## src/rtl/lcd_scanout.sv

```systemverilog
// Read-side scan-out engine: raster timing, front-buffer read addressing,
// sync-aligned pixel forwarding and the frame-end buffer-swap handshake.
module lcd_scanout #(
    parameter int H_ACTIVE = 480,
    parameter int H_FP     = 8,
    parameter int H_SYNC   = 4,
    parameter int H_BP     = 43,
    parameter int V_ACTIVE = 272,
    parameter int V_FP     = 4,
    parameter int V_SYNC   = 10,
    parameter int V_BP     = 12,
    parameter int ADDR_W   = 32
) (
    input  logic              clk,
    input  logic              rst_n,
    input  logic              swap_req,
    output logic              swap_ack,
    output logic [ADDR_W-1:0] fb_rad,
    input  logic [7:0]        fb_dout,
    output logic              switch,
    output logic              lcd_hsync,
    output logic              lcd_vsync,
    output logic              lcd_de,
    output logic [7:0]        lcd_data
);

    localparam int H_TOTAL = H_ACTIVE + H_FP + H_SYNC + H_BP;
    localparam int V_TOTAL = V_ACTIVE + V_FP + V_SYNC + V_BP;
    localparam int HW      = $clog2(H_TOTAL);
    localparam int VW      = $clog2(V_TOTAL);

    localparam logic [HW-1:0] H_LAST     = HW'(H_TOTAL - 1);
    localparam logic [HW-1:0] H_ACT      = HW'(H_ACTIVE);
    localparam logic [HW-1:0] HS_BEG     = HW'(H_ACTIVE + H_FP);
    localparam logic [HW-1:0] HS_END     = HW'(H_ACTIVE + H_FP + H_SYNC);
    localparam logic [VW-1:0] V_LAST     = VW'(V_TOTAL - 1);
    localparam logic [VW-1:0] V_ACT      = VW'(V_ACTIVE);
    localparam logic [VW-1:0] V_ACT_LAST = VW'(V_ACTIVE - 1);
    localparam logic [VW-1:0] VS_BEG     = VW'(V_ACTIVE + V_FP);
    localparam logic [VW-1:0] VS_END     = VW'(V_ACTIVE + V_FP + V_SYNC);
    localparam logic [ADDR_W-1:0] RAD_MAX = ADDR_W'(H_ACTIVE * V_ACTIVE - 1);

    typedef enum logic [1:0] {
        ST_IDLE    = 2'd0,
        ST_PENDING = 2'd1,
        ST_ACK     = 2'd2
    } swap_state_t;

    logic [HW-1:0]     h_r;
    logic [VW-1:0]     v_r;
    logic [ADDR_W-1:0] fb_rad_r;
    logic              hsync_r;
    logic              vsync_r;
    logic              de_r;
    logic              req_meta_r;
    logic              req_sync_r;
    swap_state_t       state_r;
    logic              switch_r;
    logic              swap_ack_r;

    logic              h_wrap_s;
    logic              v_wrap_s;
    logic              active_s;
    logic              hsync_s;
    logic              vsync_s;
    logic              swap_point_s;
    logic [7:0]        data_s;

    // Decode the current counter position into region and sync flags.
    // The swap point is looked at one cycle early so the registered strobe
    // is high exactly while the counters sit at h == 0, v == V_ACTIVE.
    always_comb begin
        h_wrap_s     = (h_r == H_LAST);
        v_wrap_s     = (v_r == V_LAST);
        active_s     = (h_r < H_ACT) && (v_r < V_ACT);
        hsync_s      = (h_r >= HS_BEG) && (h_r < HS_END);
        vsync_s      = (v_r >= VS_BEG) && (v_r < VS_END);
        swap_point_s = h_wrap_s && (v_r == V_ACT_LAST);
    end

    // Horizontal and vertical raster counters.
    always_ff @(posedge clk or negedge rst_n) begin
        if (!rst_n) begin
            h_r <= {HW{1'b0}};
            v_r <= {VW{1'b0}};
        end else if (h_wrap_s) begin
            h_r <= {HW{1'b0}};
            if (v_wrap_s) begin
                v_r <= {VW{1'b0}};
            end else begin
                v_r <= v_r + 1'b1;
            end
        end else begin
            h_r <= h_r + 1'b1;
        end
    end

    // Running read address; holds at the last pixel so it never wraps mid-frame.
    always_ff @(posedge clk or negedge rst_n) begin
        if (!rst_n) begin
            fb_rad_r <= {ADDR_W{1'b0}};
        end else if (v_r == V_ACT) begin
            fb_rad_r <= {ADDR_W{1'b0}};
        end else if (active_s && (fb_rad_r != RAD_MAX)) begin
            fb_rad_r <= fb_rad_r + 1'b1;
        end else begin
            fb_rad_r <= fb_rad_r;
        end
    end

    // Panel controls delayed one stage to line up with the read data latency.
    always_ff @(posedge clk or negedge rst_n) begin
        if (!rst_n) begin
            hsync_r <= 1'b1;
            vsync_r <= 1'b1;
            de_r    <= 1'b0;
        end else begin
            hsync_r <= ~hsync_s;
            vsync_r <= ~vsync_s;
            de_r    <= active_s;
        end
    end

    // Blank pixel data outside the visible area.
    always_comb begin
        if (de_r) begin
            data_s = fb_dout;
        end else begin
            data_s = 8'h00;
        end
    end

    // Two-flop synchronizer for the writer-domain request level.
    always_ff @(posedge clk or negedge rst_n) begin
        if (!rst_n) begin
            req_meta_r <= 1'b0;
            req_sync_r <= 1'b0;
        end else begin
            req_meta_r <= swap_req;
            req_sync_r <= req_meta_r;
        end
    end

    // Swap handshake FSM; a cancelled request wins over a coincident swap point.
    always_ff @(posedge clk or negedge rst_n) begin
        if (!rst_n) begin
            state_r    <= ST_IDLE;
            switch_r   <= 1'b0;
            swap_ack_r <= 1'b0;
        end else begin
            switch_r <= 1'b0;
            case (state_r)
                ST_IDLE: begin
                    if (req_sync_r) begin
                        state_r <= ST_PENDING;
                    end
                end
                ST_PENDING: begin
                    if (!req_sync_r) begin
                        state_r <= ST_IDLE;
                    end else if (swap_point_s) begin
                        state_r    <= ST_ACK;
                        switch_r   <= 1'b1;
                        swap_ack_r <= 1'b1;
                    end
                end
                ST_ACK: begin
                    if (!req_sync_r) begin
                        state_r    <= ST_IDLE;
                        swap_ack_r <= 1'b0;
                    end
                end
                default: begin
                    state_r    <= ST_IDLE;
                    swap_ack_r <= 1'b0;
                end
            endcase
        end
    end

    assign fb_rad    = fb_rad_r;
    assign lcd_hsync = hsync_r;
    assign lcd_vsync = vsync_r;
    assign lcd_de    = de_r;
    assign lcd_data  = data_s;
    assign switch    = switch_r;
    assign swap_ack  = swap_ack_r;

endmodule

```

## config.mk

```make
export PLATFORM = asap7
export DESIGN_NAME = lcd_scanout
export DESIGN_NICKNAME = d
export VERILOG_FILES = /design/src/rtl/lcd_scanout.sv
export SDC_FILE = /design/constraint.sdc
export NUM_CORES = 1
export LEC_CHECK = 0
export BUFFER_PORTS_ARGS = -buffer_cell BUFx4_ASAP7_75t_R
export CORE_UTILIZATION = 30
export CORNER = TC
export CTS_BUF_LIST = BUFx8_ASAP7_75t_R BUFx16f_ASAP7_75t_R
export CTS_CLUSTER_SIZE = 20
export DETAILED_ROUTE_END_ITERATION = 8
export PLACE_DENSITY = 0.54
export RECOVER_POWER = 100
export SLEW_MARGIN = 0
export SYNTH_ARGS = -nofsm -noshare
export SYNTH_HDL_FRONTEND = slang
export SYNTH_SLANG_ARGS = --single-unit
```

## constraint.sdc

```tcl
# times in ps, capacitances in fF
create_clock -name clk -period 397 [get_ports clk]
set_input_delay 19.85 -clock clk [delete_from_list [all_inputs] [get_ports clk]]
set_output_delay 19.85 -clock clk [all_outputs]
set_load 2 [all_outputs]
```

==> impl_results.md, run 1 <==
* Number of CTS-inserted buffers at 9
* Tcrit/Tclk final at 89.91%
* 1st-pass router iterations at 4
* Worst skew pair latency at approximately 53 ps
* DRC Markers at 0
* Fillcell total at around 840
* CP arrival at about 390 ps
* Ports at 56
* Predominant post-synthesis flop cell: DFFASRHQNx1
* Die W at between 15 and 20 um
* Crit path kind: flip-flop to flip-flop
* CTS Buffer Depth at 2
* Synth area leaders: DFFASRHQNx1 (43%), AND3x1 (4.5%), INVx1 (4.5%)
* Yosys top cell area share at roughly 43%
* Hold endpoint: req_meta_r
* Syn. warnings at 1
* Mapped Area at 52.96 um^2
* Antenna Nets Post-Route at 0
* RSZ-0062 raised after global routing: false
* M4 routed WL at 87 um
* Routed WL at ~1200 um
* Max-cap viol count at 0
* Number of global-route vias before repair at around 3.7k
* Gr usage total at about 6.4%
* Critical Path Sink Type: flip-flop
* Post-Syn Instances at around 370
* # nets final at between 500 and 600
* Clock Sink Count at 60
* Critical R2R Launch: h_r[7]
* Die ar. at around 230 um^2
* Post-synth ARST share at 100.0%
* Ant. Diodes at 0
* First-pass GRT wire length at approximately 1900 um
* Max-slew violations at 0
* Post-Syn Area per Cell at ~0.14 um^2
* Setup TNS at 0 ps
* IO buf count at 55
* Final hold vios at 0
* Buffer count from post-CTS setup fixing at 0
* Wire length on M2 at between 400 and 500 um
* DRT iter0 DRCs at around 120
* Gpl congestion at around 0.57
* Synth cell types at 30
* Final Non-Filler Cells at slightly below 600
* Post-Route Skew at 2.729 ps
* CTS root buffer: BUFx8
* F_max at between 2 and 3 GHz
* Hold path depth at 3
* Core ar. at around 170 um^2
* Leakage at 55.77 nW
* Starting Density at between 30% and 40%
* Synth area leader: DFFASRHQNx1
* Worst hold start: swap_req
* Share of cells above drive strength 1 at 28.57%
* DR WL/cell at roughly 2.0 um
* Area grow syn2layout at 24.15%
* H-tree levels at 3
* Final Critical Period at 357.0 ps
* Rows at 48
* Die Y at around 15 um
* Vias per cell at ~6.7
* Top cells by count, synth: DFFASRHQNx1 (60), INVx1 (54), AND3x1 (27), OR4x1 (22), AND4x1 (20)
* DR WL M3 at just over 600 um
* DR top layer: M5
* Worst EP required at 432 ps
* Reg-to-Reg End: fb_rad[20]
* Most common cell in the netlist: DFFASRHQNx1
* #FFs+latches synth at 60
* Vias at slightly below 4k
* Largest net degree at the start of global routing at 61
* Cells after DPL at about 580
* VDD IR max at between 1.5 and 2 mV
* Total chip power at around 280 uW
* Reg clk slew, reported paths at 14 ps
* Register area share after synthesis at about 43%
* Final WS setup at 40.05 ps
* Hold/Removal Path Class: primary input to flip-flop
* Run status: completed
* Worst slew pin tran at 277.5 ps
* Endpoints failing setup at 0
* Grt ovf at 0
* Worst slew margin at 13.28%
* CTS tree: done
* Reg-to-reg setup timing slack at 40 ps
* Startpoint types: flip-flop
* Post-detail-place hpwl at 890.6 um
* Power per standard cell area at between 4000 and 5000 mW/mm^2
* WHS at 9.425 ps
* Dpl ws at around 44 ps
* Worst-path maximum fanout at 14
* Reg2Reg Depth at 6
state kept, by name (all words and copies together), names as in the netlist:
name,cells
lcd_hsync,1
v_r,9
lcd_vsync,1
swap_ack,1
h_r,10
fb_rad,32
lcd_de,1
state_r,2
switch,1
req_sync_r,1
req_meta_r,1
area by class of cell:
cell class / count / area [um^2] / area share (%)
sequential: 60 / 22.74 / 34.60
timing repair buffer: 71 / 6.911 / 10.51
clock buffer: 11 / 1.925 / 2.927
tap: 96 / 2.799 / 4.258
inverter: 54 / 2.362 / 3.593
tie: 60 / 2.624 / 3.992
multi-input combinational: 237 / 26.17 / 39.81
clock inverter: 4 / 0.2041 / 0.3105
how the worst max path moves through the flow:
stage	to	slack (ps)	start
5_1_grt	fb_rad[4]	31	h_r[7]
2_1_floorplan	v_r[7]	63	h_r[1]
3_5_place_dp	fb_rad[4]	44	h_r[8]
3_3_place_gp	fb_rad[6]	50	fb_rad[16]
4_1_cts	fb_rad[4]	46	h_r[7]
6_report	fb_rad[20]	40	h_r[7]
stage by stage:
| step | utilization [%] | area, um^2 |
|---|---|---|
| CTS | 38.41 | 65.86 |
| floorplan | - | 55.54 |
| global placement | 37.04 | 63.51 |
| global route | 38.34 | 65.74 |
| finish | 38.34 | 65.74 |
| detailed placement | 37.04 | 63.51 |
placed cells by master, fill, tap and decap left out, drive strengths merged:
master	synthesis	final
BUF	19	82
DFFASRHQN	60	60
TIEHI	1	60
INV	54	58
AND3	27	27
OR4	22	22
AND4	20	20
OR3	19	19
AND2	17	17
NAND2	16	16
OAI21	11	11
NOR2	11	11
OR2	10	10
AOI211	10	10
OA211	9	9
XOR2	8	8
OR5	8	8
AO21	8	8
NOR3	8	8
AOI21	8	8
OA21	6	6
AND5	4	4
XNOR2	3	3
NAND3	3	3
OA31	3	3
AOI221	3	3
AO31	2	2
AO221	1	1
power by group:
group | switching, mW | total (mW) | internal [mW]
logic | 0.00955 | 0.0152 | 0.00561
clock network | 0.0655 | 0.161 | 0.0954
registers | 0.000388 | 0.109 | 0.108
total | 0.0755 | 0.285 | 0.209
cell families after synthesis:
| group | count (synthesis) | share of synthesized area (%) |
|---|---|---|
| buffers and inverters | 73 | 7.544 |
| and+or+nand+nor | 165 | 30.59 |
| xor gates and xnor gates | 11 | 3.331 |
| other | 1 | 0.08260 |
| DFF | 60 | 42.95 |
| AOI/OAI and AO/OA | 61 | 15.50 |
metal layers:
layer  vias to the layer above  GRT usage [%]
M4                          46          2.147
M2                        2232          13.48
M5                           0          2.055
M1                        1495              -
M3                         199          13.51
M6                           0              0
M7                           -              0
critical path, cell delays in order, from the launching register on:
cell	delay (ps)
DFFASRHQNx1	74
OR4x1	55
OA211x2	52
OA31x2	56
BUFx2	46
NAND2x1	24
OA211x2	30
what timing repair did:
action | in CTS | in global routing
endpoints found under the hold margin | 20 | 0
resized for setup | 0 | 0
hold buffers | 3 | 0
(Power assumes the default switching activity.)
==> run 2: changes to the inputs <==
Settings changed: ABC_CLOCK_PERIOD_IN_PS set to 397, REMOVE_ABC_BUFFERS set to 1.
==> run 2 against run 1 <==
Against the previous run: clock power down 6%; die area unchanged; global-route usage down 0.061 points; worst hold slack better by 0.79 ps; sequential share of layout area up 0.092 points; first-iteration DRC count down 27%; largest power group unchanged; utilization down 0.10 points; combinational power about the same; highest routed layer unchanged; maximum frequency down 2.2%.
==> impl_results.md, run 2 (same netlist as run 1, synthesis figures left out) <==
* IO buf count at 55
* Post-detail-place hpwl at around 900 um
* CTS tree: done
* Hold endpoint: req_meta_r
* Crit path kind: flip-flop to flip-flop
* Area grow syn2layout at 23.82%
* Power Internal at just under 200 uW
* Most frequent cells in the layout: DFFASRHQNx1 (60), TIEHIx1 (60), INVx1 (56)
* Endpoints failing setup at 0
* Reg clk slew, reported paths at between 10 and 15 ps
* RSZ-0062 raised after global routing: false
* Wire length on M2 at ~460 um
* Worst EP required at ~440 ps
* CP arrival at approximately 410 ps
* Rows at 48
* Gpl congestion at between 0.5 and 0.6
* PostCTS Resize Cnt at 0
* Area of the multi-input gates at roughly 26 um^2
* DR WL M3 at approximately 600 um
* Max-cap viol count at 0
* Total chip power at around 280 uW
* Hold path depth at 3
* Run status: completed
* CTS root buffer: BUFx8
* Startpoint types: flip-flop
* Ant. Diodes at 0
* Die Y at ~15 um
* Final Non-Filler Cells at around 590
* Share of cells above drive strength 1 at 28.57%
* M4 routed WL at 102 um
* DRT iter0 DRCs at 90
* Largest net degree at the start of global routing at 61
* Buffer count from post-CTS setup fixing at 0
* Placed inst area at ~63 um^2
* Combinational share of power at 5.5%
* Final hold vios at 0
* First-pass GRT wire length at 1866 um
* Hold/Removal Path Class: primary input to flip-flop
* Die W at roughly 15 um
* Worst-path maximum fanout at 17
* Sequential Power Share at between 30% and 40%
* Reg-to-reg setup timing slack at around 32 ps
* Core ar. at approximately 170 um^2
* Die ar. at roughly 230 um^2
* DR WL/cell at 1.983 um
* Reg area at 22.74 um^2
* 1st-pass router iterations at 5
* Clock Sink Count at 60
* F_max at 2.739 GHz
* Final Cell Area at about 66 um^2
* Critical path's slowest cell: OR5x1
* Number of CTS-inserted buffers at 9
* Switch share at 29.20%
* Vias at about 4.0k
* Antenna Nets Post-Route at 0
* Cells after DPL at between 500 and 600
* Worst skew pair latency at ~55 ps
* Ports at 56
* Max incr delay on CP at about 80 ps
* CTS Buffer Depth at 2
* Power per standard cell area at between 4000 and 5000 mW/mm^2
* Vias per cell at ~6.7
* Clock power frac at between 50% and 60%
* Net Sw Power at slightly above 80 uW
* DRC Markers at 0
* Max FFs per register at 32
* Leakage at 55.51 nW
* Routed WL at around 1200 um
* Final Critical Period at 365.1 ps
* Critical Path Sink Type: flip-flop
* Gr usage total at 6.356%
* Most common cell on crit path: OA211x2
* CP Buf/Inv Count at 1
* Final core utilization at 38.24%
* Cells along the critical path: OR5x1 > OR3x1 > OA31x2 > BUFx2 > OA211x2 > OA211x2
* Worst slew margin at between 10 and 15%
* Post-Route Skew at 4.196 ps
* Critical R2R Launch: fb_rad[1]
* Fillcell total at ~900
* Reg-to-Reg End: fb_rad[25]
* VDD IR max at 1.649 mV
* H-tree levels at 3
* Max-slew violations at 0
* Worst slew pin tran at between 200 and 300 ps
* CP Launch Point: fb_rad[1]
* Top delay family on crit path: simple AND/OR/NAND/NOR gates
* Grt ovf at 0
* Worst hold start: swap_req
* Setup TNS at 0 ps
* Number of global-route vias before repair at between 3k and 4k
* Reg2Reg Depth at 6
* Starting Density at a little under a third
* # nets final at roughly 500
* Tcrit/Tclk final at a little over 90%
[run 2: cell types whose count changed in the layout (fill, tap and decap cells not counted)]
cell | previous run | this run
BUFx8 | 11 | 9
INVx4 | 0 | 1
INVx2 | 2 | 3
BUFx3 | 6 | 8
INVx3 | 0 | 1
BUFx2 | 10 | 7
[run 2: worst max path at each step]
stage | end | depth (start not counted) | slack, ps
2_1_floorplan | fb_rad[10] | 5 | 17
3_3_place_gp | fb_rad[6] | 6 | 45
3_5_place_dp | fb_rad[6] | 6 | 43
4_1_cts | fb_rad[4] | 6 | 46
5_1_grt | fb_rad[25] | 6 | 24
6_report | fb_rad[25] | 6 | 32
[run 2: layout make-up]
type / count / area share (%)
multi-input combinational: 237 / 39.92
tap: 96 / 4.270
tie: 60 / 4.003
sequential: 60 / 34.69
inverter: 54 / 3.602
clock inverter: 7 / 0.6449
clock buffer: 9 / 2.402
timing repair buffer: 70 / 10.47
[run 2: through the flow]
step / hold WS (ps) / setup slack [ps]
finish: 10.21 / 31.90
global route: 7.391 / 23.87
CTS: 8.046 / 46.36
detailed placement: 32.44 / 42.62
global placement: 32.43 / 45.37
floorplan: -6.818 / 16.57
[run 2: power by group through the flow]
stage | logic (mW) | registers (mW) | clock network (mW)
4_1_cts | 0.0154 | 0.109 | 0.155
6_report | 0.0152 | 0.109 | 0.152
2_1_floorplan | 0.00647 | 0.111 | 0
5_1_grt | 0.0164 | 0.108 | 0.161
3_3_place_gp | 0.0148 | 0.111 | 0
3_5_place_dp | 0.0149 | 0.111 | 0
[run 2: layer usage]
metal | up-vias | GRT usage [%] | part of all wire, %
M2 | 2250 | 14.07 | 39
M7 | - | 0 | 0
M4 | 35 | 2.422 | 8.7
M5 | 0 | 1.644 | 2.6
M6 | 0 | 0 | 0
M3 | 211 | 12.87 | 50
M1 | 1494 | - | -
[run 2: tightest hold or removal path, delay by kind of cell]
family	cells	cell delay, ps
buf+inv	3	56
[run 2: timing repair]
| action | in CTS | in global routing |
|---|---|---|
| endpoints found under the hold margin | 32 | 0 |
| hold buffers | 3 | 0 |
| endpoints found under the setup margin | 0 | 0 |
==> run 3: changes to the inputs <==
Settings changed: ABC_CLOCK_PERIOD_IN_PS 397 to 390.
Clock period 397 ps to 390 ps, I/O delays scaled along.
==> run 3 against run 2 <==
Against the previous run: first-iteration DRC count is 23% lower; non-clock buffer count is 3 lower; utilization grew 0.076 points; maximum frequency grew 0.26%; design area rose by 0.20%; sequential power hardly changed; worst hold slack got worse by 0.67 ps; sequential cell count unchanged; largest cell class unchanged; largest power group unchanged; highest routed layer unchanged.
==> impl_results.md, run 3 (same netlist as run 1, synthesis figures left out) <==
* Final Critical Period at ~360 ps
* IO buf count at 55
* Top delay family on crit path: simple AND/OR/NAND/NOR gates
* Rows at between 40 and 50
* Run status: completed
* Starting Density at a little under a third
* Reg clk slew, reported paths at roughly 14 ps
* Critical Path Sink Type: flip-flop
* Critical path's slowest cell: OR5x1
* Worst skew pair latency at 53 ps
* M4 routed WL at about 95 um
* Number of CTS-inserted buffers at 9
* Worst-path maximum fanout at 17
* Area grow syn2layout at 24.06%
* Vias per cell at 6.766
* CTS tree: done
* Worst slew margin at roughly 15%
* Power per standard cell area at ~4600 mW/mm^2
* Cells after DPL at 571
* F_max at 2.746 GHz
* DR WL/cell at 2.029 um
* Clock Sink Count at 60
* Final WS setup at roughly 26 ps
* # nets final at 500
* Most frequent cells in the layout: DFFASRHQNx1 (60), TIEHIx1 (60), INVx1 (55)
* Number of global-route vias before repair at around 3.7k
* Gpl congestion at around 0.54
* Worst EP required at approximately 440 ps
* CP arrival at slightly above 400 ps
* Antenna Nets Post-Route at 0
* Dpl ws at slightly above 50 ps
* 1st-pass router iterations at 3
* Leakage at roughly 56 nW
* DR WL M3 at around 600 um
* DRT iter0 DRCs at slightly below 70
* Die ar. at between 200 and 250 um^2
* Hold/Removal Path Class: primary input to flip-flop
* Die W at ~15 um
* Die Y at between 15 and 20 um
* Tcrit/Tclk final at between 90% and 100%
* Core ar. at 171.5 um^2
* Cells along the critical path: OR5x1 > OR3x1 > OA31x2 > BUFx2 > OA211x2 > OA211x2
* PostCTS Resize Cnt at 0
* CP Buf/Inv Count at 1
* Crit path kind: flip-flop to flip-flop
* Max FFs per register at 32
* Endpoints failing setup at 0
* Startpoint types: flip-flop
* Wire length on M2 at roughly 480 um
* Most common cell on crit path: OA211x2
* RSZ-0062 raised after global routing: false
* First-pass GRT wire length at approximately 1900 um
* Grt ovf at 0
* Max incr delay on CP at around 80 ps
* Ant. Diodes at 0
* DRC Markers at 0
* Routed WL at around 1200 um
* Gr usage total at 6.425%
* Final hold vios at 0
* Final core utilization at 38.32%
* H-tree levels at 3
* CTS root buffer: BUFx8
* Post-detail-place hpwl at 873.6 um
* Post-Route Skew at ~2.8 ps
* CTS Buffer Depth at 2
* Largest net degree at the start of global routing at approximately 60
* Max-slew violations at 0
* Vias at ~4.0k
* Final Non-Filler Cells at 590
* Setup TNS at 0 ps
* VDD IR max at between 1.5 and 2 mV
* Max-cap viol count at 0
* Worst slew pin tran at about 270 ps
* Buffer count from post-CTS setup fixing at 0
* Share of cells above drive strength 1 at between 20% and 30%
* Ports at 56
run 3: cell types whose count changed in the layout (fill, tap and decap cells not counted), sizes merged:
cell	before	now
INV	61	58
run 3: metrics by stage:
stage	area, um^2	hold WS (ps)	total power [mW]
floorplan	53.90	-7.168	0.1196
global placement	63.22	32.05	0.1281
detailed placement	63.22	32.12	0.1282
CTS	65.81	7.281	0.3081
global route	65.70	6.941	0.3156
finish	65.70	9.547	0.3050
run 3: metal layers:
metal,share of wire [%],track usage (%)
M6,0,0
M5,2.2,1.358
M3,50,12.79
M2,40,14.52
M4,7.9,2.697
M7,0,0
run 3: cell type report:
type | count | area (um^2)
tie cells | 60 | 2.624
inverters | 54 | 2.362
fillers | 847 | 105.8
repair buffers | 67 | 6.619
multi-input cells | 237 | 26.17
flip-flops and latches | 60 | 22.74
well taps | 96 | 2.799
clock buffers | 12 | 2.100
clock inverters | 4 | 0.2770
run 3: where the power goes:
group	internal, mW	switching [mW]	total (mW)
clock	0.107	0.0717	0.179
sequential	0.110	0.000384	0.111
combinational	0.00572	0.00982	0.0156
run 3: final timing paths:
kind                             from         end  slack [ps]  depth (start not counted)
max                         fb_rad[1]  fb_rad[25]          26                          6
min                          swap_req  req_meta_r          10                          3
max reg2reg                 fb_rad[1]  fb_rad[25]          26                          6
min reg2reg                req_meta_r  req_sync_r          47                          1
max in group asynchronous       rst_n   lcd_vsync         249                          2
min in group asynchronous       rst_n      h_r[4]          40                          2
run 3: worst min-delay path: cells and delay by family:
kind / cells / cell delay (ps)
buffers and inverters: 3 / 56
run 3: what timing repair did:
action,CTS,global route
endpoints found under the setup margin,0,0
hold endpoints to repair,35,0
hold buffers,3,0
